Note: the PDK is modified. The flow below ran on ASAP7 with modified .lib files, in which the cells' delays, pin capacitances and power were randomly rescaled. The results are therefore not those of the original ASAP7. The other PDK files (.lef, .gds, wire RC) are unchanged.

## src/rtl/wowi_arbiter.sv

```systemverilog
// Round-robin arbiter/sequencer sharing one word-wide BRAM adapter among N_REQ requesters.
// Latches the winner, strobes the adapter once, waits for ready (with timeout), and reports back.
module wowi_arbiter #(
  parameter  int DATA_WIDTH = 8,
  parameter  int WORD_BYTES = 2,
  parameter  int N_REQ      = 2,
  parameter  int TIMEOUT    = 16,
  localparam int W          = WORD_BYTES * DATA_WIDTH
) (
  input  logic               clk,
  input  logic               rst,
  input  logic [N_REQ-1:0]   req_valid,
  input  logic [N_REQ-1:0]   req_write,
  input  logic [N_REQ*8-1:0] req_addr,
  input  logic [N_REQ*W-1:0] req_wdata,
  output logic [N_REQ-1:0]   req_ack,
  output logic [N_REQ-1:0]   rsp_done,
  output logic [N_REQ-1:0]   rsp_err,
  output logic [W-1:0]       rsp_rdata,
  output logic               busy,
  output logic               ad_st_read,
  output logic               ad_st_write,
  output logic [7:0]         ad_base_addr,
  output logic [W-1:0]       ad_write_data,
  input  logic [W-1:0]       ad_read_data,
  input  logic               ad_ready
);

  localparam int IDX_W = (N_REQ > 1) ? $clog2(N_REQ) : 1;
  localparam int TW    = $clog2(TIMEOUT + 1);

  typedef enum logic [2:0] {
    S_IDLE,
    S_ISSUE,
    S_WAIT,
    S_CAPTURE,
    S_DONE,
    S_ERR
  } state_t;

  state_t           state_q, state_d;
  logic [IDX_W-1:0] ptr_q, ptr_d;
  logic [IDX_W-1:0] idx_q, idx_d;
  logic             write_q, write_d;
  logic [7:0]       addr_q, addr_d;
  logic [W-1:0]     wdata_q, wdata_d;
  logic [W-1:0]     rdata_q, rdata_d;
  logic [TW-1:0]    timer_q, timer_d;

  logic [7:0]       addr_arr  [N_REQ];
  logic [W-1:0]     wdata_arr [N_REQ];

  genvar gi;
  generate
    for (gi = 0; gi < N_REQ; gi++) begin : g_slice
      assign addr_arr[gi]  = req_addr[gi*8 +: 8];
      assign wdata_arr[gi] = req_wdata[gi*W +: W];
    end
  endgenerate

  // Round-robin search starting just after the last served requester.
  logic             found;
  logic [IDX_W-1:0] win;
  logic [IDX_W:0]   cand;

  always_comb begin
    found = 1'b0;
    win   = ptr_q;
    cand  = '0;
    for (int k = 1; k <= N_REQ; k++) begin
      cand = {1'b0, ptr_q} + (IDX_W+1)'(k);
      if (cand >= (IDX_W+1)'(N_REQ)) begin
        cand = cand - (IDX_W+1)'(N_REQ);
      end
      if (!found && req_valid[cand[IDX_W-1:0]]) begin
        found = 1'b1;
        win   = cand[IDX_W-1:0];
      end
    end
  end

  always_comb begin
    state_d = state_q;
    ptr_d   = ptr_q;
    idx_d   = idx_q;
    write_d = write_q;
    addr_d  = addr_q;
    wdata_d = wdata_q;
    rdata_d = rdata_q;
    timer_d = timer_q;
    case (state_q)
      S_IDLE: begin
        if (found) begin
          idx_d   = win;
          write_d = req_write[win];
          addr_d  = addr_arr[win];
          wdata_d = wdata_arr[win];
          state_d = S_ISSUE;
        end
      end
      S_ISSUE: begin
        timer_d = '0;
        state_d = S_WAIT;
      end
      S_WAIT: begin
        if (ad_ready) begin
          state_d = write_q ? S_DONE : S_CAPTURE;
        end else if (timer_q == TW'(TIMEOUT - 1)) begin
          state_d = S_ERR;
        end else begin
          timer_d = timer_q + 1'b1;
        end
      end
      // The adapter's last byte lands on the ready edge, so sample one cycle later.
      S_CAPTURE: begin
        rdata_d = ad_read_data;
        state_d = S_DONE;
      end
      S_DONE: begin
        ptr_d   = idx_q;
        state_d = S_IDLE;
      end
      S_ERR: begin
        ptr_d   = idx_q;
        state_d = S_IDLE;
      end
      default: state_d = S_IDLE;
    endcase
  end

  always_ff @(posedge clk) begin
    if (rst) begin
      state_q <= S_IDLE;
      ptr_q   <= IDX_W'(N_REQ - 1);
      idx_q   <= '0;
      write_q <= 1'b0;
      addr_q  <= '0;
      wdata_q <= '0;
      rdata_q <= '0;
      timer_q <= '0;
    end else begin
      state_q <= state_d;
      ptr_q   <= ptr_d;
      idx_q   <= idx_d;
      write_q <= write_d;
      addr_q  <= addr_d;
      wdata_q <= wdata_d;
      rdata_q <= rdata_d;
      timer_q <= timer_d;
    end
  end

  always_comb begin
    req_ack     = '0;
    rsp_done    = '0;
    rsp_err     = '0;
    ad_st_read  = 1'b0;
    ad_st_write = 1'b0;
    case (state_q)
      S_ISSUE: begin
        req_ack[idx_q] = 1'b1;
        ad_st_write    = write_q;
        ad_st_read     = !write_q;
      end
      S_DONE:  rsp_done[idx_q] = 1'b1;
      S_ERR:   rsp_err[idx_q]  = 1'b1;
      default: ;
    endcase
  end

  assign busy          = (state_q != S_IDLE);
  assign ad_base_addr  = addr_q;
  assign ad_write_data = wdata_q;
  assign rsp_rdata     = rdata_q;

endmodule

```

## config.mk

```make
export PLATFORM = asap7
export DESIGN_NAME = wowi_arbiter
export DESIGN_NICKNAME = d
export VERILOG_FILES = /design/src/rtl/wowi_arbiter.sv
export SDC_FILE = /design/constraint.sdc
export NUM_CORES = 1
export LEC_CHECK = 0
export BC_NLDM_LIB_FILES = /design/modified/asap7sc7p5t_AO_RVT_FF_nldm_211120.lib /design/modified/asap7sc7p5t_INVBUF_RVT_FF_nldm_220122.lib /design/modified/asap7sc7p5t_OA_RVT_FF_nldm_211120.lib /design/modified/asap7sc7p5t_SIMPLE_RVT_FF_nldm_211120.lib /design/modified/asap7sc7p5t_SEQ_RVT_FF_nldm_220123.lib
export CAP_MARGIN = 5
export CORE_UTILIZATION = 55
export CORNER = BC
export CTS_CLUSTER_DIAMETER = 15
export CTS_CLUSTER_SIZE = 14
export DETAILED_ROUTE_END_ITERATION = 6
export DONT_BUFFER_PORTS = 1
export PLACE_DENSITY_LB_ADDON = 0.1
export SKIP_LAST_GASP = 1
export SLEW_MARGIN = 30
export SYNTH_ARGS = -nofsm -noshare
export SYNTH_HDL_FRONTEND = slang
export SYNTH_SLANG_ARGS = --single-unit
```

## constraint.sdc

```tcl
# times in ps, capacitances in fF
create_clock -name clk -period 231 [get_ports clk]
set_clock_uncertainty 15 [all_clocks]
set_input_delay 34.65 -clock clk [delete_from_list [all_inputs] [get_ports clk]]
set_output_delay 34.65 -clock clk [all_outputs]
set_load 1 [all_outputs]
```

## asap7_excerpts/config.mk

```make
# Excerpt of asap7/config.mk
# The design's config.mk overrides what is set with ?=.
export DONT_USE_CELLS          = *x1p*_ASAP7* *xp*_ASAP7*
export DONT_USE_CELLS          += SDF* ICG*
export IO_PLACER_H             ?= M4
export IO_PLACER_V             ?= M5
export PLACE_DENSITY ?= 0.60
export MIN_ROUTING_LAYER       ?= M2
export MIN_CLK_ROUTING_LAYER   ?= M4
export MAX_ROUTING_LAYER       ?= M7
```

## asap7_excerpts/tech.lef

```lef
# Excerpt of asap7/lef/asap7_tech_1x_201209.lef
LAYER M1
  TYPE ROUTING ;
  DIRECTION VERTICAL ;
  PITCH 0.036 ;
  WIDTH 0.018 ;
END M1
LAYER M2
  TYPE ROUTING ;
  DIRECTION HORIZONTAL ;
  WIDTH 0.018 ;
  PITCH 0.045 0.036 ;
END M2
LAYER M3
  TYPE ROUTING ;
  DIRECTION VERTICAL ;
  PITCH 0.036 ;
  WIDTH 0.018 ;
END M3
LAYER M4
  TYPE ROUTING ;
  DIRECTION HORIZONTAL ;
  PITCH 0.048 ;
  WIDTH 0.024 ;
END M4
LAYER M5
  TYPE ROUTING ;
  DIRECTION VERTICAL ;
  PITCH 0.048 ;
  WIDTH 0.024 ;
END M5
LAYER M6
  TYPE ROUTING ;
  DIRECTION HORIZONTAL ;
  PITCH 0.064 ;
  WIDTH 0.032 ;
END M6
LAYER M7
  TYPE ROUTING ;
  DIRECTION VERTICAL ;
  PITCH 0.064 ;
  WIDTH 0.032 ;
  TYPE ROUTING ;
  DIRECTION VERTICAL ;
END M7
# Excerpt of asap7/lef/asap7sc7p5t_28_R_1x_220121a.lef
SITE asap7sc7p5t
  CLASS CORE ;
  SIZE 0.054 BY 0.270 ;
END asap7sc7p5t
```

## asap7_excerpts/setRC.tcl

```tcl
# Excerpt of asap7/setRC.tcl
# kohm/um and fF/um, for estimates until the routed wires are extracted.
set_layer_rc -layer M2 -resistance 4.62311E-02 -capacitance 1.84542E-01
set_layer_rc -layer M3 -resistance 3.63251E-02 -capacitance 1.53955E-01
set_layer_rc -layer M4 -resistance 2.03083E-02 -capacitance 1.89434E-01
set_layer_rc -layer M5 -resistance 1.93005E-02 -capacitance 1.71593E-01
set_layer_rc -layer M6 -resistance 1.18619E-02 -capacitance 1.76146E-01
set_layer_rc -layer M7 -resistance 1.25311E-02 -capacitance 1.47030E-01
set_wire_rc -signal -resistance 3.23151E-02 -capacitance 1.73323E-01
set_wire_rc -clock -resistance 5.13971E-02 -capacitance 1.44549E-01
```

## asap7_excerpts/modified/cells.lib

```liberty
/* modified .lib (not the original values) */
/* Excerpt of the modified library that the flow read. Cells: for some kinds of gate, the type with
   the most total area after synthesis (run 1). It also covers part of the worst setup path after
   layout (run 1). Some of that path's arcs have their delay table, with only the index points near
   the path's slews and loads. Further tables are examples, with their first few index points only.
   Units and nominal conditions, the same in each file, are given once. Other cells, attributes and
   tables are omitted. */
/* /design/modified/asap7sc7p5t_AO_RVT_FF_nldm_211120.lib (modified) */
library (asap7sc7p5t_AO_RVT_FF_nldm_211120) {
  delay_model : table_lookup;
  capacitive_load_unit (1,ff);
  leakage_power_unit : "1pW";
  time_unit : "1ps";
  voltage_unit : "1V";
  input_threshold_pct_fall : 50;
  input_threshold_pct_rise : 50;
  nom_voltage : 0.77;
  output_threshold_pct_fall : 50;
  output_threshold_pct_rise : 50;
  slew_lower_threshold_pct_fall : 10;
  slew_lower_threshold_pct_rise : 10;
  slew_upper_threshold_pct_fall : 90;
  slew_upper_threshold_pct_rise : 90;
  lu_table_template (delay_template_7x7_x1) {
    variable_1 : input_net_transition;
    variable_2 : total_output_net_capacitance;
  }
  power_lut_template (power_template_7x7_x1) {
    variable_1 : input_transition_time;
    variable_2 : total_output_net_capacitance;
  }
  cell (AO21x1_ASAP7_75t_R) {
    area : 0.08748;
    leakage_power () {
      value : 30.3456;
    }
    pin (Y) {
      direction : output;
      function : "(A1 * A2) + (B)";
      timing () {
        related_pin : "A1";
        timing_sense : positive_unate;
        timing_type : combinational;
        cell_rise (delay_template_7x7_x1) {
          index_1 ("5, 10");
          index_2 ("0.72, 1.44");
          values ( \
            "10.7058, 12.6808", \
            "11.4681, 13.4463" \
          );
        }
      }
      internal_power () {
        related_pin : "B";
        when : "(!A1 * !A2)";
        rise_power (power_template_7x7_x1) {
          index_1 ("5, 10, 20");
          index_2 ("0.72, 1.44");
          values ( \
            "0.107124, 0.112164", \
            "0.101981, 0.106127", \
            "0.0989688, 0.102728" \
          );
        }
      }
    }
    pin (A1) {
      direction : input;
      capacitance : 0.595208;
    }
    pin (A2) {
      direction : input;
      capacitance : 0.608806;
    }
    pin (B) {
      direction : input;
      capacitance : 0.609084;
    }
  }
}
/* /design/modified/asap7sc7p5t_INVBUF_RVT_FF_nldm_220122.lib (modified) */
library (asap7sc7p5t_INVBUF_RVT_FF_nldm_211120) {
  lu_table_template (delay_template_7x7_x1) {
    variable_1 : input_net_transition;
    variable_2 : total_output_net_capacitance;
  }
  cell (BUFx2_ASAP7_75t_R) {
    area : 0.0729;
    leakage_power () {
      value : 47.8382;
    }
    pin (Y) {
      direction : output;
      function : "A";
    }
    pin (A) {
      direction : input;
      capacitance : 0.496256;
    }
  }
  cell (BUFx3_ASAP7_75t_R) {
    area : 0.08748;
    pin (Y) {
      direction : output;
      function : "A";
      timing () {
        related_pin : "A";
        timing_sense : positive_unate;
        timing_type : combinational;
        cell_fall (delay_template_7x7_x1) {
          index_1 ("40, 80, 160");
          index_2 ("1.44, 2.88");
          values ( \
            "31.1125, 33.6306", \
            "40.4808, 43.2078", \
            "53.3084, 56.3255" \
          );
        }
      }
    }
    pin (A) {
      direction : input;
      capacitance : 0.596421;
    }
  }
  cell (INVx1_ASAP7_75t_R) {
    area : 0.04374;
    leakage_power () {
      value : 20.222;
    }
    pin (Y) {
      direction : output;
      function : "!A";
    }
    pin (A) {
      direction : input;
      capacitance : 0.485438;
    }
  }
  cell (INVx2_ASAP7_75t_R) {
    area : 0.05832;
    pin (Y) {
      direction : output;
      function : "!A";
      timing () {
        related_pin : "A";
        timing_sense : negative_unate;
        timing_type : combinational;
        cell_rise (delay_template_7x7_x1) {
          index_1 ("20, 40, 80");
          index_2 ("1.44, 2.88");
          values ( \
            "10.654, 14.5291", \
            "14.1616, 19.2869", \
            "19.0178, 26.0118" \
          );
        }
      }
    }
    pin (A) {
      direction : input;
      capacitance : 0.937519;
    }
  }
}
/* /design/modified/asap7sc7p5t_OA_RVT_FF_nldm_211120.lib (modified) */
library (asap7sc7p5t_OA_RVT_FF_nldm_211120) {
  lu_table_template (delay_template_7x7_x1) {
    variable_1 : input_net_transition;
    variable_2 : total_output_net_capacitance;
  }
  power_lut_template (power_template_7x7_x1) {
    variable_1 : input_transition_time;
    variable_2 : total_output_net_capacitance;
  }
  cell (OA211x2_ASAP7_75t_R) {
    area : 0.11664;
    leakage_power () {
      value : 58.2311;
    }
    pin (Y) {
      direction : output;
      function : "(A1 * B * C) + (A2 * B * C)";
      timing () {
        related_pin : "A1";
        timing_sense : positive_unate;
        timing_type : combinational;
        cell_rise (delay_template_7x7_x1) {
          index_1 ("5, 10");
          index_2 ("1.44, 2.88");
          values ( \
            "24.1988, 27.8044", \
            "25.9734, 29.4594" \
          );
        }
      }
      internal_power () {
        related_pin : "C";
        when : "(!A1 * A2 * B)";
        rise_power (power_template_7x7_x1) {
          index_1 ("5, 10");
          index_2 ("1.44, 2.88");
          values ( \
            "0.203172, 0.208483", \
            "0.201288, 0.206419" \
          );
        }
      }
    }
    pin (A1) {
      direction : input;
      capacitance : 0.524931;
    }
    pin (A2) {
      direction : input;
      capacitance : 0.553306;
    }
    pin (B) {
      direction : input;
      capacitance : 0.423906;
    }
    pin (C) {
      direction : input;
      capacitance : 0.433843;
    }
  }
}
/* /design/modified/asap7sc7p5t_SIMPLE_RVT_FF_nldm_211120.lib (modified) */
library (asap7sc7p5t_SIMPLE_RVT_FF_nldm_250407) {
  lu_table_template (delay_template_7x7) {
    variable_1 : input_net_transition;
    variable_2 : total_output_net_capacitance;
  }
  cell (AND3x1_ASAP7_75t_R) {
    area : 0.08748;
    cell_leakage_power : 25.7929;
    leakage_power () {
      value : 25.7929;
    }
    pin (Y) {
      direction : output;
      function : "(A * B * C)";
      timing () {
        related_pin : "A";
        timing_sense : positive_unate;
        timing_type : combinational;
        cell_rise (delay_template_7x7) {
          index_1 ("5, 10, 20");
          index_2 ("0.72, 1.44");
          values ( \
            "21.8068, 25.3509", \
            "23.5453, 27.0697", \
            "26.9914, 30.5343" \
          );
        }
      }
    }
    pin (A) {
      direction : input;
      capacitance : 0.561857;
    }
    pin (B) {
      direction : input;
      capacitance : 0.526704;
    }
    pin (C) {
      direction : input;
      capacitance : 0.555059;
    }
  }
  cell (NAND2x1_ASAP7_75t_R) {
    area : 0.08748;
    cell_leakage_power : 26.2882;
    leakage_power () {
      value : 26.2882;
    }
    pin (Y) {
      direction : output;
      function : "(!A) + (!B)";
      timing () {
        related_pin : "A";
        timing_sense : negative_unate;
        timing_type : combinational;
        cell_rise (delay_template_7x7) {
          index_1 ("5, 10");
          index_2 ("0.72, 1.44");
          values ( \
            "6.82435, 8.58634", \
            "8.2667, 10.0392" \
          );
        }
      }
    }
    pin (A) {
      direction : input;
      capacitance : 0.755286;
    }
    pin (B) {
      direction : input;
      capacitance : 0.756385;
    }
  }
  cell (NOR2x1_ASAP7_75t_R) {
    area : 0.08748;
    cell_leakage_power : 17.8904;
    leakage_power () {
      value : 17.8904;
    }
    pin (Y) {
      direction : output;
      function : "(!A * !B)";
      timing () {
        related_pin : "A";
        timing_sense : negative_unate;
        timing_type : combinational;
        cell_rise (delay_template_7x7) {
          index_1 ("5, 10, 20");
          index_2 ("0.72, 1.44, 2.88");
          values ( \
            "5.90341, 7.54702, 10.7617", \
            "6.96379, 8.65986, 11.8906", \
            "8.3299, 10.3521, 13.942" \
          );
        }
      }
    }
    pin (A) {
      direction : input;
      capacitance : 0.947813;
    }
    pin (B) {
      direction : input;
      capacitance : 0.960645;
    }
  }
  cell (OR3x1_ASAP7_75t_R) {
    area : 0.08748;
    cell_leakage_power : 45.1402;
    leakage_power () {
      value : 45.1402;
    }
    pin (Y) {
      direction : output;
      function : "(A) + (B) + (C)";
    }
    pin (A) {
      direction : input;
      capacitance : 0.614473;
    }
    pin (B) {
      direction : input;
      capacitance : 0.576396;
    }
    pin (C) {
      direction : input;
      capacitance : 0.607492;
    }
  }
  cell (OR4x1_ASAP7_75t_R) {
    area : 0.10206;
    pin (Y) {
      direction : output;
      function : "(A) + (B) + (C) + (D)";
      timing () {
        related_pin : "D";
        timing_sense : positive_unate;
        timing_type : combinational;
        cell_fall (delay_template_7x7) {
          index_1 ("5, 10, 20");
          index_2 ("0.72, 1.44, 2.88");
          values ( \
            "34.3945, 38.2794, 44.6338", \
            "35.4677, 39.3498, 45.6975", \
            "37.5011, 41.3938, 47.7413" \
          );
        }
      }
    }
    pin (A) {
      direction : input;
      capacitance : 0.617514;
    }
    pin (B) {
      direction : input;
      capacitance : 0.576826;
    }
    pin (C) {
      direction : input;
      capacitance : 0.575594;
    }
    pin (D) {
      direction : input;
      capacitance : 0.592616;
    }
  }
}
/* /design/modified/asap7sc7p5t_SEQ_RVT_FF_nldm_220123.lib (modified) */
library (asap7sc7p5t_SEQ_RVT_FF_nldm_220123) {
  lu_table_template (delay_template_7x7) {
    variable_1 : input_net_transition;
    variable_2 : total_output_net_capacitance;
  }
  power_lut_template (passive_power_template_7x1) {
    variable_1 : input_transition_time;
  }
  cell (DFFHQNx1_ASAP7_75t_R) {
    area : 0.2916;
    leakage_power () {
      value : 57.2652;
    }
    pin (QN) {
      direction : output;
      function : "IQN";
    }
    pin (CLK) {
      direction : input;
      capacitance : 0.438488;
      internal_power () {
        when : "(!D * !QN)";
        fall_power (passive_power_template_7x1) {
          index_1 ("5, 10, 20");
          values ( \
            "0.489058, 0.485111, 0.481597" \
          );
        }
      }
    }
    pin (D) {
      direction : input;
      capacitance : 0.521934;
    }
    ff (IQN,IQNN) {
      clocked_on : "CLK";
      next_state : "!D";
    }
  }
  cell (DFFHQNx2_ASAP7_75t_R) {
    area : 0.30618;
    pin (QN) {
      direction : output;
      function : "IQN";
      timing () {
        related_pin : "CLK";
        timing_sense : non_unate;
        timing_type : rising_edge;
        cell_fall (delay_template_7x7) {
          index_1 ("40, 80");
          index_2 ("1.44, 2.88, 5.76");
          values ( \
            "68.3633, 74.1562, 83.4135", \
            "75.7064, 81.5053, 90.7759" \
          );
        }
      }
    }
    pin (CLK) {
      direction : input;
      capacitance : 0.438446;
    }
    pin (D) {
      direction : input;
      capacitance : 0.522105;
    }
    ff (IQN,IQNN) {
      clocked_on : "CLK";
      next_state : "!D";
    }
  }
}
```

Results with the modified .lib:
### Use of the excerpt's cells after synthesis (run 1)

Cells by type:

| cell type | number | total area (µm²) |
|---|---|---|
| DFFHQNx1 | 51 | 14.872 |
| OA211x2 | 43 | 5.016 |
| AO21x1 | 53 | 4.636 |
| AND3x1 | 33 | 2.887 |
| INVx1 | 50 | 2.187 |
| NAND2x1 | 20 | 1.750 |
| BUFx2 | 13 | 0.948 |
| NOR2x1 | 10 | 0.875 |
| BUFx3 | 8 | 0.700 |
| OR3x1 | 6 | 0.525 |
| OR4x1 | 3 | 0.306 |
| INVx2 | 2 | 0.117 |
| types not in the excerpt (14) | 30 | 3.353 |
| total | 322 | 38.170 |

### Slew, load and delay along the final worst setup path (run 1)

Loads are pin plus wire capacitance. Wire resistance can move a delay away from a plain table lookup.

| start of the path | value |
|---|---|
| kind | reg2out |
| clock arrival at the launching flip-flop | 62.1 ps |

Arcs:

| cell type | pins | edge in and out | wire delay to the input (ps) | input transition (ps) | fanout | output load (fF) | arc delay (ps) |
|---|---|---|---|---|---|---|---|
| DFFHQNx2 | CLK->QN | rise->fall | 0.0 | 49.5 | 5 | 5.42 | 83.7 |
| BUFx3 | A->Y | fall->fall | 0.6 | 40.6 | 2 | 1.58 | 31.5 |
| OR4x1 | D->Y | fall->fall | 0.1 | 10.6 | 1 | 1.61 | 40.1 |
| INVx2 | A->Y | fall->rise | 0.3 | 20.2 | 1 | 1.17 | 9.9 |

| at the end point | value |
|---|---|
| arrival | 228.5 ps |
| required time | 181.3 ps |
| slack | -47.1 ps |

Results with the modified .lib:
==> results of run 1 <==
worst max-delay path by stage:
stage                       startpoint                      endpoint  slack, ps  depth (start not counted)
3_5_place_dp        ptr_q$_SDFFE_PP1P_  ad_base_addr[4]$_SDFFE_PP0P_        0.5                          5
4_1_cts        state_q[2]$_SDFFE_PP0P_                    rsp_err[0]        -40                          3
6_report       state_q[2]$_SDFFE_PP0P_                    rsp_err[1]        -47                          3
5_1_grt        state_q[2]$_SDFFE_PP0P_                    rsp_err[1]        -51                          3
3_3_place_gp        ptr_q$_SDFFE_PP1P_  ad_base_addr[4]$_SDFFE_PP0P_          1                          5
2_1_floorplan  state_q[2]$_SDFFE_PP0P_    rsp_rdata[10]$_SDFFE_PP0P_          3                          6
worst max-delay path, cell delays in order, from the launching register on:
cell and delay [ps]:
DFFHQNx2 84, BUFx3 31, OR4x1 40, INVx2 10
cell families after synthesis:
kind of cell / Yosys count
AOI/OAI and AO/OA: 104
buffers and inverters: 79
DFF: 51
and+or+nand+nor: 88
through the flow:
step	setup WS (ps)	hold slack (ps)
6_report	-47.1	2.47
5_1_grt	-50.8	-0.328
3_5_place_dp	0.501	17.6
4_1_cts	-40.4	-16.8
3_3_place_gp	0.975	17.7
2_1_floorplan	2.72	32.0
Yosys cell counts:
| cell | instances | area [um2] |
|---|---|---|
| AND2x2 | 4 | 0.350 |
| AND3x1 | 33 | 2.89 |
| AND3x2 | 1 | 0.102 |
| AND4x1 | 4 | 0.408 |
| AND5x1 | 3 | 0.350 |
| AO21x1 | 53 | 4.64 |
| AO221x1 | 2 | 0.292 |
| AO22x1 | 1 | 0.131 |
| AO32x1 | 1 | 0.117 |
| BUFx2 | 13 | 0.948 |
| BUFx3 | 8 | 0.700 |
| BUFx4f | 2 | 0.233 |
| BUFx6f | 3 | 0.437 |
| DFFHQNx1 | 51 | 14.9 |
| INVx1 | 50 | 2.19 |
| INVx2 | 2 | 0.117 |
| INVx5 | 1 | 0.102 |
| NAND2x1 | 20 | 1.75 |
| NAND2x2 | 1 | 0.146 |
| NOR2x1 | 10 | 0.875 |
| OA211x2 | 43 | 5.02 |
| OA21x2 | 3 | 0.306 |
| OAI21x1 | 1 | 0.117 |
| OR2x2 | 3 | 0.262 |
| OR3x1 | 6 | 0.525 |
| OR4x1 | 3 | 0.306 |
power breakdown:
part	switching [mW]	total, mW	internal (mW)
registers	0.0181	0.289	0.271
clock network	0.111	0.167	0.0560
logic	0.164	0.330	0.166
flip-flops by register name (all words and copies together) (netlist names):
register,count
ad_write_data,16
rsp_rdata,16
ad_base_addr,8
timer_q,5
state_q,3
idx_q,1
ptr_q,1
write_q,1
layer usage:
layer,GRT usage (%),wire length [um]
M4,4.34,140
M6,0,0
M7,0,0
M2,22.6,361
M5,4.44,63
M3,21.8,555
final cells by class:
type | instances | area [um2] | area share (%)
Clock buffer | 6 | 0.685 | 1.23
Clock inverter | 2 | 0.467 | 0.836
Inverter | 53 | 2.43 | 4.36
Multi-Input combinational cell | 196 | 20.2 | 36.1
Sequential cell | 51 | 14.9 | 26.7
Tap cell | 60 | 1.75 | 3.13
Timing Repair Buffer | 184 | 15.4 | 27.6
repair_timing:
action | in CTS | in global routing
cloned | 2 | 6
endpoints found under the hold margin | 50 | 25
pin swaps | 4 | 23
setup buffers | 7 | 6
endpoints found under the setup margin | 33 | 51
resized for setup | 14 | 28
hold buffers | 101 | 42
==> impl_metrics.csv, run 1 <==
group,metric,value,unit
sta,rsz0062_at_grt,"true",
detailed_routing,wl_per_cell,2.03,um
clock_tree,clkTransAtPathRegs,50,ps
layout,nFillCells,252,
grt,grt_pass1_wl,1540,um
detailed_routing,drt_pass1_iterations,4,
clock_tree,worstSkewPairLatency,62,ps
yosys,synth_comb_area_leader,"compound AO/OA/AOI/OAI gates",
detailed_routing,drtIter0Drc,63,
layout,final_cell_mix,"BUFx2 (148), AO21x1 (53), DFFHQNx1 (49)",
critical_path,path_class,"flop to output port",
power,ir_drop,5.04,mV
detailed_routing,routed_wl,1120,um
critical_path,r2r_slack,-15,ps
die,initial_utilization,57.0,%
detailed_routing,drcViolationCount,0,
yosys,synth_fp_nets,393,
die,coreArea,66.9,um2
layout,syn_to_final_growth,46.3,%
power,power_density,14100,mW/mm2
layout,drive_gt1_share,54.5,%
yosys,synth_compound_area_share,27.8,%
sta,fin_ws,-47.1,ps
yosys,synth_fa_ha_area_share,0,%
sta,setup_viol,50,
detailed_routing,avgViaCountPerCell,6.78,
status,failed_checks,"negative setup slack",
layout,stdcell_area,55.8,um2
layout,postLayoutCoreUtil,83.4,%
sta,min_period,278,ps
critical_path,reg2regPathDepth,6,
place,io_buffers,0,
detailed_routing,postRouteAntennaNets,0,
min_path,hold_start,"ad_ready",
grt,grt_pass1_vias,3207,
critical_path,start_kind,"flop",
layout,final_cells,552,
place,dp_hpwl,597,um
yosys,ys_ff_latch,51,
yosys,synthesis.area,38.2,um2
status,outcome,"complete, but fails checks",
power,p_total,0.786,mW
yosys,synthCells,322,
yosys,syn_area_per_cell,0.119,um2
critical_path,cp_max_fo,5,
die,die_x,10.3,um
sta,slew_viol_final,0,
critical_path,reg2reg_to,"timer_q[3]$_SDFFE_PP0P_",
die,io_pins,120,
grt,overflow,0,
critical_path,r2r_start,"state_q[1]$_SDFFE_PP0P_",
layout,antenna_cells,0,
job,cap_violations,0,
yosys,synth_cell_type_count,26,
min_path,holdPathStages,3,
place,gp_congestion,0.549,
critical_path,crit_required,181,ps
clock_tree,clk_path_buf_depth,2,
die,die_area,107,um2
critical_path,arrival,228,ps
detailed_routing,vias,3740,
grt,globalRouteTotalUtil,10.9,%
sta,finalHoldViolCount,0,
place,dp.cells,382,
layout,finalNetCount,562,
clock_tree,root_buffer,"BUFx2",
clock_tree,cts_tree,"built",
grt,grt_max_degree,28,
place,placed_cell_area,40.4,um2
clock_tree,htreeDepth,2,
yosys,synth-simple-area-share,20.9,%
power,leakage,17.2,nW
sta,min_period_over_period,120,%
yosys,ys_seq_area_share,39.0,%
clock_tree,cts_buffers,5,
sta,timing_worst_slew_pin_value,75.9,ps
die,die_h,10.3,um
sta,max_freq,3600,MHz
layout,final_common_cell,"BUFx2",
yosys,synth-warning-count,1,
min_path,hold_end,"timer_q[4]$_SDFFE_PP0P_",
clock_tree,cts_sinks,51,
min_path,hold_path.class,"input pin to flop",
yosys,synth-xor-area-share,0,%
die,rows,30,
sta,fin_tns_setup,-719,ps
critical_path,critPathCaptureType,"output port",
sta,slew_headroom,76.3,%
Power figures use the tool's default switching activity.
==> run 2: changes to the inputs <==
--- a/config.mk
+++ b/config.mk
@@ -7,7 +7,7 @@
 export LEC_CHECK = 0
 export BC_NLDM_LIB_FILES = /design/modified/asap7sc7p5t_AO_RVT_FF_nldm_211120.lib /design/modified/asap7sc7p5t_INVBUF_RVT_FF_nldm_220122.lib /design/modified/asap7sc7p5t_OA_RVT_FF_nldm_211120.lib /design/modified/asap7sc7p5t_SIMPLE_RVT_FF_nldm_211120.lib /design/modified/asap7sc7p5t_SEQ_RVT_FF_nldm_220123.lib
 export CAP_MARGIN = 5
-export CORE_UTILIZATION = 55
+export CORE_UTILIZATION = 35
 export CORNER = BC
 export CTS_CLUSTER_DIAMETER = 15
 export CTS_CLUSTER_SIZE = 14
Results with the modified .lib:
==> run 2 against run 1 <==
The run still ends with negative setup slack unresolved. Setup slack gained 3.1 ps. First-iteration DRC count grew 6.3%. Cell area up 0.78%. Global-route usage decreased by 2.6 points. Critical path depth unchanged. Critical endpoint unchanged. Largest cell class unchanged. Worst hold slack better by 1.2 ps.
==> impl_metrics.csv, run 2 (same netlist as run 1, synthesis figures left out) <==
group,metric,value,unit
grt,grt_pass1_wl,1620,um
place,place_ws,1.35,ps
place,dp_hpwl,676,um
die,die_x,12.4,um
clock_tree,cts_tree,"built",
min_path,hold_end,"ad_write_data[7]$_SDFFE_PP0P_",
sta,slew_viol_final,0,
power,leakage,17.5,nW
layout,final_cell_mix,"BUFx2 (154), AO21x1 (53), DFFHQNx1 (50)",
sta,fin_tns_setup,-931,ps
critical_path,cp_max_fo,6,
critical_path,crit_required,181,ps
min_path,hold_start,"req_wdata[7]",
die,rows,38,
min_path,hold_path.class,"input pin to flop",
clock_tree,clk_path_buf_depth,2,
sta,min_period_over_period,119,%
detailed_routing,vias,3750,
clock_tree,worstSkewPairLatency,60,ps
min_path,holdPathStages,4,
critical_path,cp_slowest_cell,"DFFHQNx2",
power,p_total,0.768,mW
clock_tree,clkTransAtPathRegs,44,ps
layout,syn_to_final_growth,47.4,%
sta,max_freq,3640,MHz
detailed_routing,postRouteAntennaNets,0,
detailed_routing,drcViolationCount,0,
critical_path,reg2regPathDepth,6,
grt,globalRouteTotalUtil,8.28,%
power,ir_drop,3.50,mV
clock_tree,cts_buffers,5,
layout,final_cells,579,
place,dp.cells,399,
sta,setup_viol,53,
sta,fin_ws,-44.0,ps
layout,drive_gt1_share,53.5,%
clock_tree,cts_sinks,51,
status,outcome,"complete, but fails checks",
grt,grt_pass1_vias,3365,
sta,min_period,275,ps
critical_path,path_delay_family,"flip-flops",
layout,final_common_cell,"BUFx2",
grt,grt_max_degree,19,
sta,slew_headroom,77.8,%
grt,overflow,0,
sta,finalHoldViolCount,0,
detailed_routing,avgViaCountPerCell,6.48,
die,die_area,155,um2
power,power_density,13700,mW/mm2
critical_path,r2r_slack,-22,ps
critical_path,r2r_start,"state_q[0]$_SDFFE_PP0P_",
status,failed_checks,"negative setup slack",
critical_path,path_class,"flop to output port",
layout,antenna_cells,0,
die,initial_utilization,35.9,%
clock_tree,root_buffer,"BUFx2",
place,gp_congestion,0.541,
die,die_h,12.4,um
critical_path,critPathCaptureType,"output port",
critical_path,cp_cell_sequence,"BUFx3 > OR4x1 > INVx2",
critical_path,path_buf_inv,2,
detailed_routing,drtIter0Drc,67,
critical_path,reg2reg_to,"ad_write_data[1]$_SDFFE_PP0P_",
clock_tree,htreeDepth,2,
sta,rsz0062_at_grt,"true",
detailed_routing,wl_per_cell,1.98,um
die,coreArea,106,um2
sta,timing_worst_slew_pin_value,71.1,ps
layout,finalNetCount,573,
job,cap_violations,0,
critical_path,crit_path_max_incr_delay,85,ps
critical_path,arrival,225,ps
critical_path,start_kind,"flop",
detailed_routing,drt_pass1_iterations,4,
detailed_routing,routed_wl,1140,um
place,io_buffers,0,
die,io_pins,120,
[run 2: worst max-delay path by stage]
stage / from / endpoint / cells past startpoint
detailed placement: state_q[2]$_SDFFE_PP0P_ / rsp_rdata[2]$_SDFFE_PP0P_ / 5
finish: state_q[2]$_SDFFE_PP0P_ / rsp_err[1] / 3
global placement: state_q[0]$_SDFFE_PP0P_ / timer_q[3]$_SDFFE_PP0P_ / 5
floorplan: state_q[2]$_SDFFE_PP0P_ / rsp_rdata[10]$_SDFFE_PP0P_ / 6
global route: state_q[2]$_SDFFE_PP0P_ / rsp_err[1] / 3
CTS: state_q[1]$_SDFFE_PP0P_ / rsp_done[0] / 4
[run 2: layer usage]
layer,GRT usage (%),up-vias,wire [um]
M1,-,1466,-
M2,16.3,1949,407
M3,17.2,266,547
M4,3.66,69,123
M5,3.21,0,65
M6,0,0,0
M7,0,-,0
[run 2: cell type report]
cell class,instances,area (um2)
fill,522,50.1
multi-input combinational,195,19.3
timing repair buffer,196,16.8
sequential,51,14.9
inverter,53,2.46
tap,76,2.22
clock buffer,6,0.481
clock inverter,2,0.160
[run 2: worst register-to-register path, stage by stage, from the launching register on]
cell	delay (ps)
DFFHQNx1	65
BUFx3	31
AND3x4	36
BUFx12f	27
BUFx6f	24
NAND2x2	13
OA211x2	30
[run 2: timing repair]
item / in CTS / in global routing
cloned: 6 / 2
pin swaps: 9 / 14
hold buffers: 101 / 48
setup endpoints to repair: 40 / 54
setup buffers: 8 / 7
hold endpoints to repair: 50 / 25
resized for setup: 30 / 13
[run 2: stage by stage]
step	hold slack [ps]	utilization, %	instance area, um2
floorplan	32.0	-	38.2
global placement	18.2	38.4	40.8
detailed placement	17.9	38.4	40.8
CTS	-16.4	48.4	51.4
global route	-0.195	52.9	56.3
finish	3.64	52.9	56.3
[run 2: report_power, final]
group	total, mW	switching (mW)	leakage, nW	internal, mW
registers	0.286	0.0164	3.15	0.270
clock network	0.130	0.0990	0.238	0.0305
logic	0.353	0.168	14.1	0.184
==> run 3: changes to the inputs <==
--- a/config.mk
+++ b/config.mk
@@ -9,6 +9,7 @@
 export CAP_MARGIN = 5
 export CORE_UTILIZATION = 35
 export CORNER = BC
+export CTS_BUF_LIST = BUFx8_ASAP7_75t_R
 export CTS_CLUSTER_DIAMETER = 15
 export CTS_CLUSTER_SIZE = 14
 export DETAILED_ROUTE_END_ITERATION = 6
Results with the modified .lib:
==> run 3 against run 2 <==
Combinational power fell by 7.6%. Cell count fell by 8.1%. Critical path depth grew 1. Setup slack gained 18 ps. Worst hold slack worse by 3.1 ps. Via count decreased by 7.7%. Non-clock buffer count fell by 46. Cell area shrank 5.9%. The run still ends with negative setup slack unresolved. Utilization shrank 3.1 points. Sequential power about the same. Sequential cell count did not move.
==> impl_metrics.csv, run 3 (same netlist as run 1, synthesis figures left out) <==
group,metric,value,unit
sta,fin_ws,-25.9,ps
layout,finalNetCount,526,
status,outcome,"complete, but fails checks",
clock_tree,cts_buffers,5,
critical_path,crit_path_max_incr_delay,68,ps
job,cap_violations,0,
layout,drive_gt1_share,48.9,%
layout,final_cells,532,
place,placed_cell_area,40.8,um2
grt,globalRouteTotalUtil,7.93,%
sta,max_freq,3890,MHz
critical_path,path_class,"flop to output port",
detailed_routing,vias,3460,
critical_path,cp_max_fo,4,
critical_path,arrival,207,ps
grt,overflow,0,
sta,whs,0.550,ps
power,power_density,14800,mW/mm2
layout,nFillCells,546,
critical_path,reg2reg_to,"rsp_rdata[2]$_SDFFE_PP0P_",
detailed_routing,wl_m2,386,um
clock_tree,cts_tree,"built",
detailed_routing,drcViolationCount,0,
sta,min_period_over_period,111,%
critical_path,cp_cell_sequence,"INVx2 > BUFx6f > OR3x1 > NOR2x1",
critical_path,cp_slowest_cell,"DFFHQNx1",
layout,antenna_cells,0,
detailed_routing,avgViaCountPerCell,6.50,
die,initial_utilization,35.9,%
clock_tree,clk_path_buf_depth,2,
sta,slew_headroom,79.5,%
layout,syn_to_final_growth,38.7,%
place,dp.cells,399,
sta,timing_worst_slew_pin_value,65.7,ps
min_path,hold_end,"ad_base_addr[6]$_SDFFE_PP0P_",
clock_tree,root_buffer,"BUFx8",
sta,rsz0062_at_grt,"true",
detailed_routing,postRouteAntennaNets,0,
clock_tree,htreeDepth,2,
power,ir_drop,4.71,mV
critical_path,reg2regPathDepth,6,
critical_path,r2r_start,"state_q[2]$_SDFFE_PP0P_",
die,rows,38,
detailed_routing,wl_per_cell,1.97,um
die,die_area,155,um2
status,failed_checks,"negative setup slack",
detailed_routing,wl_m3,496,um
detailed_routing,wl_m4,105,um
min_path,hold_start,"req_addr[14]",
sta,finalHoldViolCount,0,
die,die_x,12.4,um
layout,final_cell_mix,"BUFx2 (109), AO21x1 (53), DFFHQNx1 (50)",
die,coreArea,106,um2
die,io_pins,120,
min_path,holdPathStages,3,
clock_tree,worstSkewPairLatency,54,ps
min_path,hold_path.class,"input pin to flop",
critical_path,r2r_slack,-10,ps
die,die_h,12.4,um
grt,grt_pass1_vias,3307,
critical_path,critPathCaptureType,"output port",
critical_path,crit_required,181,ps
sta,setup_viol,44,
place,io_buffers,0,
sta,min_period,257,ps
detailed_routing,drt_pass1_iterations,4,
grt,grt_pass1_wl,1560,um
sta,slew_viol_final,0,
place,dp_hpwl,676,um
layout,stdcell_area,53.0,um2
clock_tree,cts_sinks,51,
critical_path,start_kind,"flop",
detailed_routing,routed_wl,1050,um
clock_tree,clkTransAtPathRegs,19,ps
grt,grt_max_degree,33,
layout,final_common_cell,"BUFx2",
place,gp_congestion,0.541,
detailed_routing,drtIter0Drc,51,
power,leakage,16.3,nW
## run 3: what timing repair did
item	in CTS	in global routing
pin swaps	3	9
hold endpoints to repair	48	8
resized for setup	11	27
endpoints found under the setup margin	9	56
hold buffers	101	8
setup buffers	8	3
cloned	0	6
## run 3: worst max path at each step
stage          slack (ps)                          to                     from  cells past startpoint
6_report              -26                 rsp_done[0]  state_q[1]$_SDFFE_PP0P_                      4
5_1_grt               -32                 rsp_done[0]  state_q[1]$_SDFFE_PP0P_                      4
4_1_cts               -29                  req_ack[0]  state_q[1]$_SDFFE_PP0P_                      3
3_5_place_dp            1   rsp_rdata[2]$_SDFFE_PP0P_  state_q[2]$_SDFFE_PP0P_                      5
3_3_place_gp            1     timer_q[3]$_SDFFE_PP0P_  state_q[0]$_SDFFE_PP0P_                      5
2_1_floorplan           3  rsp_rdata[10]$_SDFFE_PP0P_  state_q[2]$_SDFFE_PP0P_                      6
## run 3: critical path, delay by kind of cell (launching register included)
| family | cells | cell delay (ps) |
|---|---|---|
| AND/OR/NAND/NOR | 2 | 46 |
| buffers and inverters | 2 | 38 |
| flip-flops | 1 | 68 |
## run 3: layout make-up
cell class / instances / area, um2 / area share (%)
Sequential cell: 51 / 14.9 / 28.1
Multi-Input combinational cell: 194 / 19.2 / 36.2
Clock buffer: 5 / 0.875 / 1.65
Inverter: 53 / 2.46 / 4.65
Clock inverter: 3 / 0.219 / 0.413
Timing Repair Buffer: 150 / 13.1 / 24.8
Tap cell: 76 / 2.22 / 4.19
## run 3: power breakdown
group          leakage [nW]  internal [mW]  switching (mW)
sequential             3.15          0.269          0.0160
combinational          12.6          0.168           0.158
clock                 0.510         0.0683           0.103
## run 3: metal layers
layer	up-vias	share of wire, %	global-route usage (%)
M5	0	5.9	3.43
M6	0	0	0
M2	1816	37	15.9
M3	212	47	15.9
M7	-	0	0
M1	1371	-	-
M4	61	10	3.66
## run 3: stage by stage
| step | util, % | setup TNS [ps] | setup WS (ps) | total power [mW] |
|---|---|---|---|---|
| 6_report | 49.8 | -365 | -25.9 | 0.782 |
| 3_5_place_dp | 38.4 | 0 | 1.35 | 0.535 |
| 2_1_floorplan | - | 0 | 2.72 | 0.501 |
| 5_1_grt | 49.8 | -648 | -32.0 | 0.816 |
| 3_3_place_gp | 38.4 | 0 | 1.32 | 0.536 |
| 4_1_cts | 47.4 | -487 | -29.3 | 0.747 |
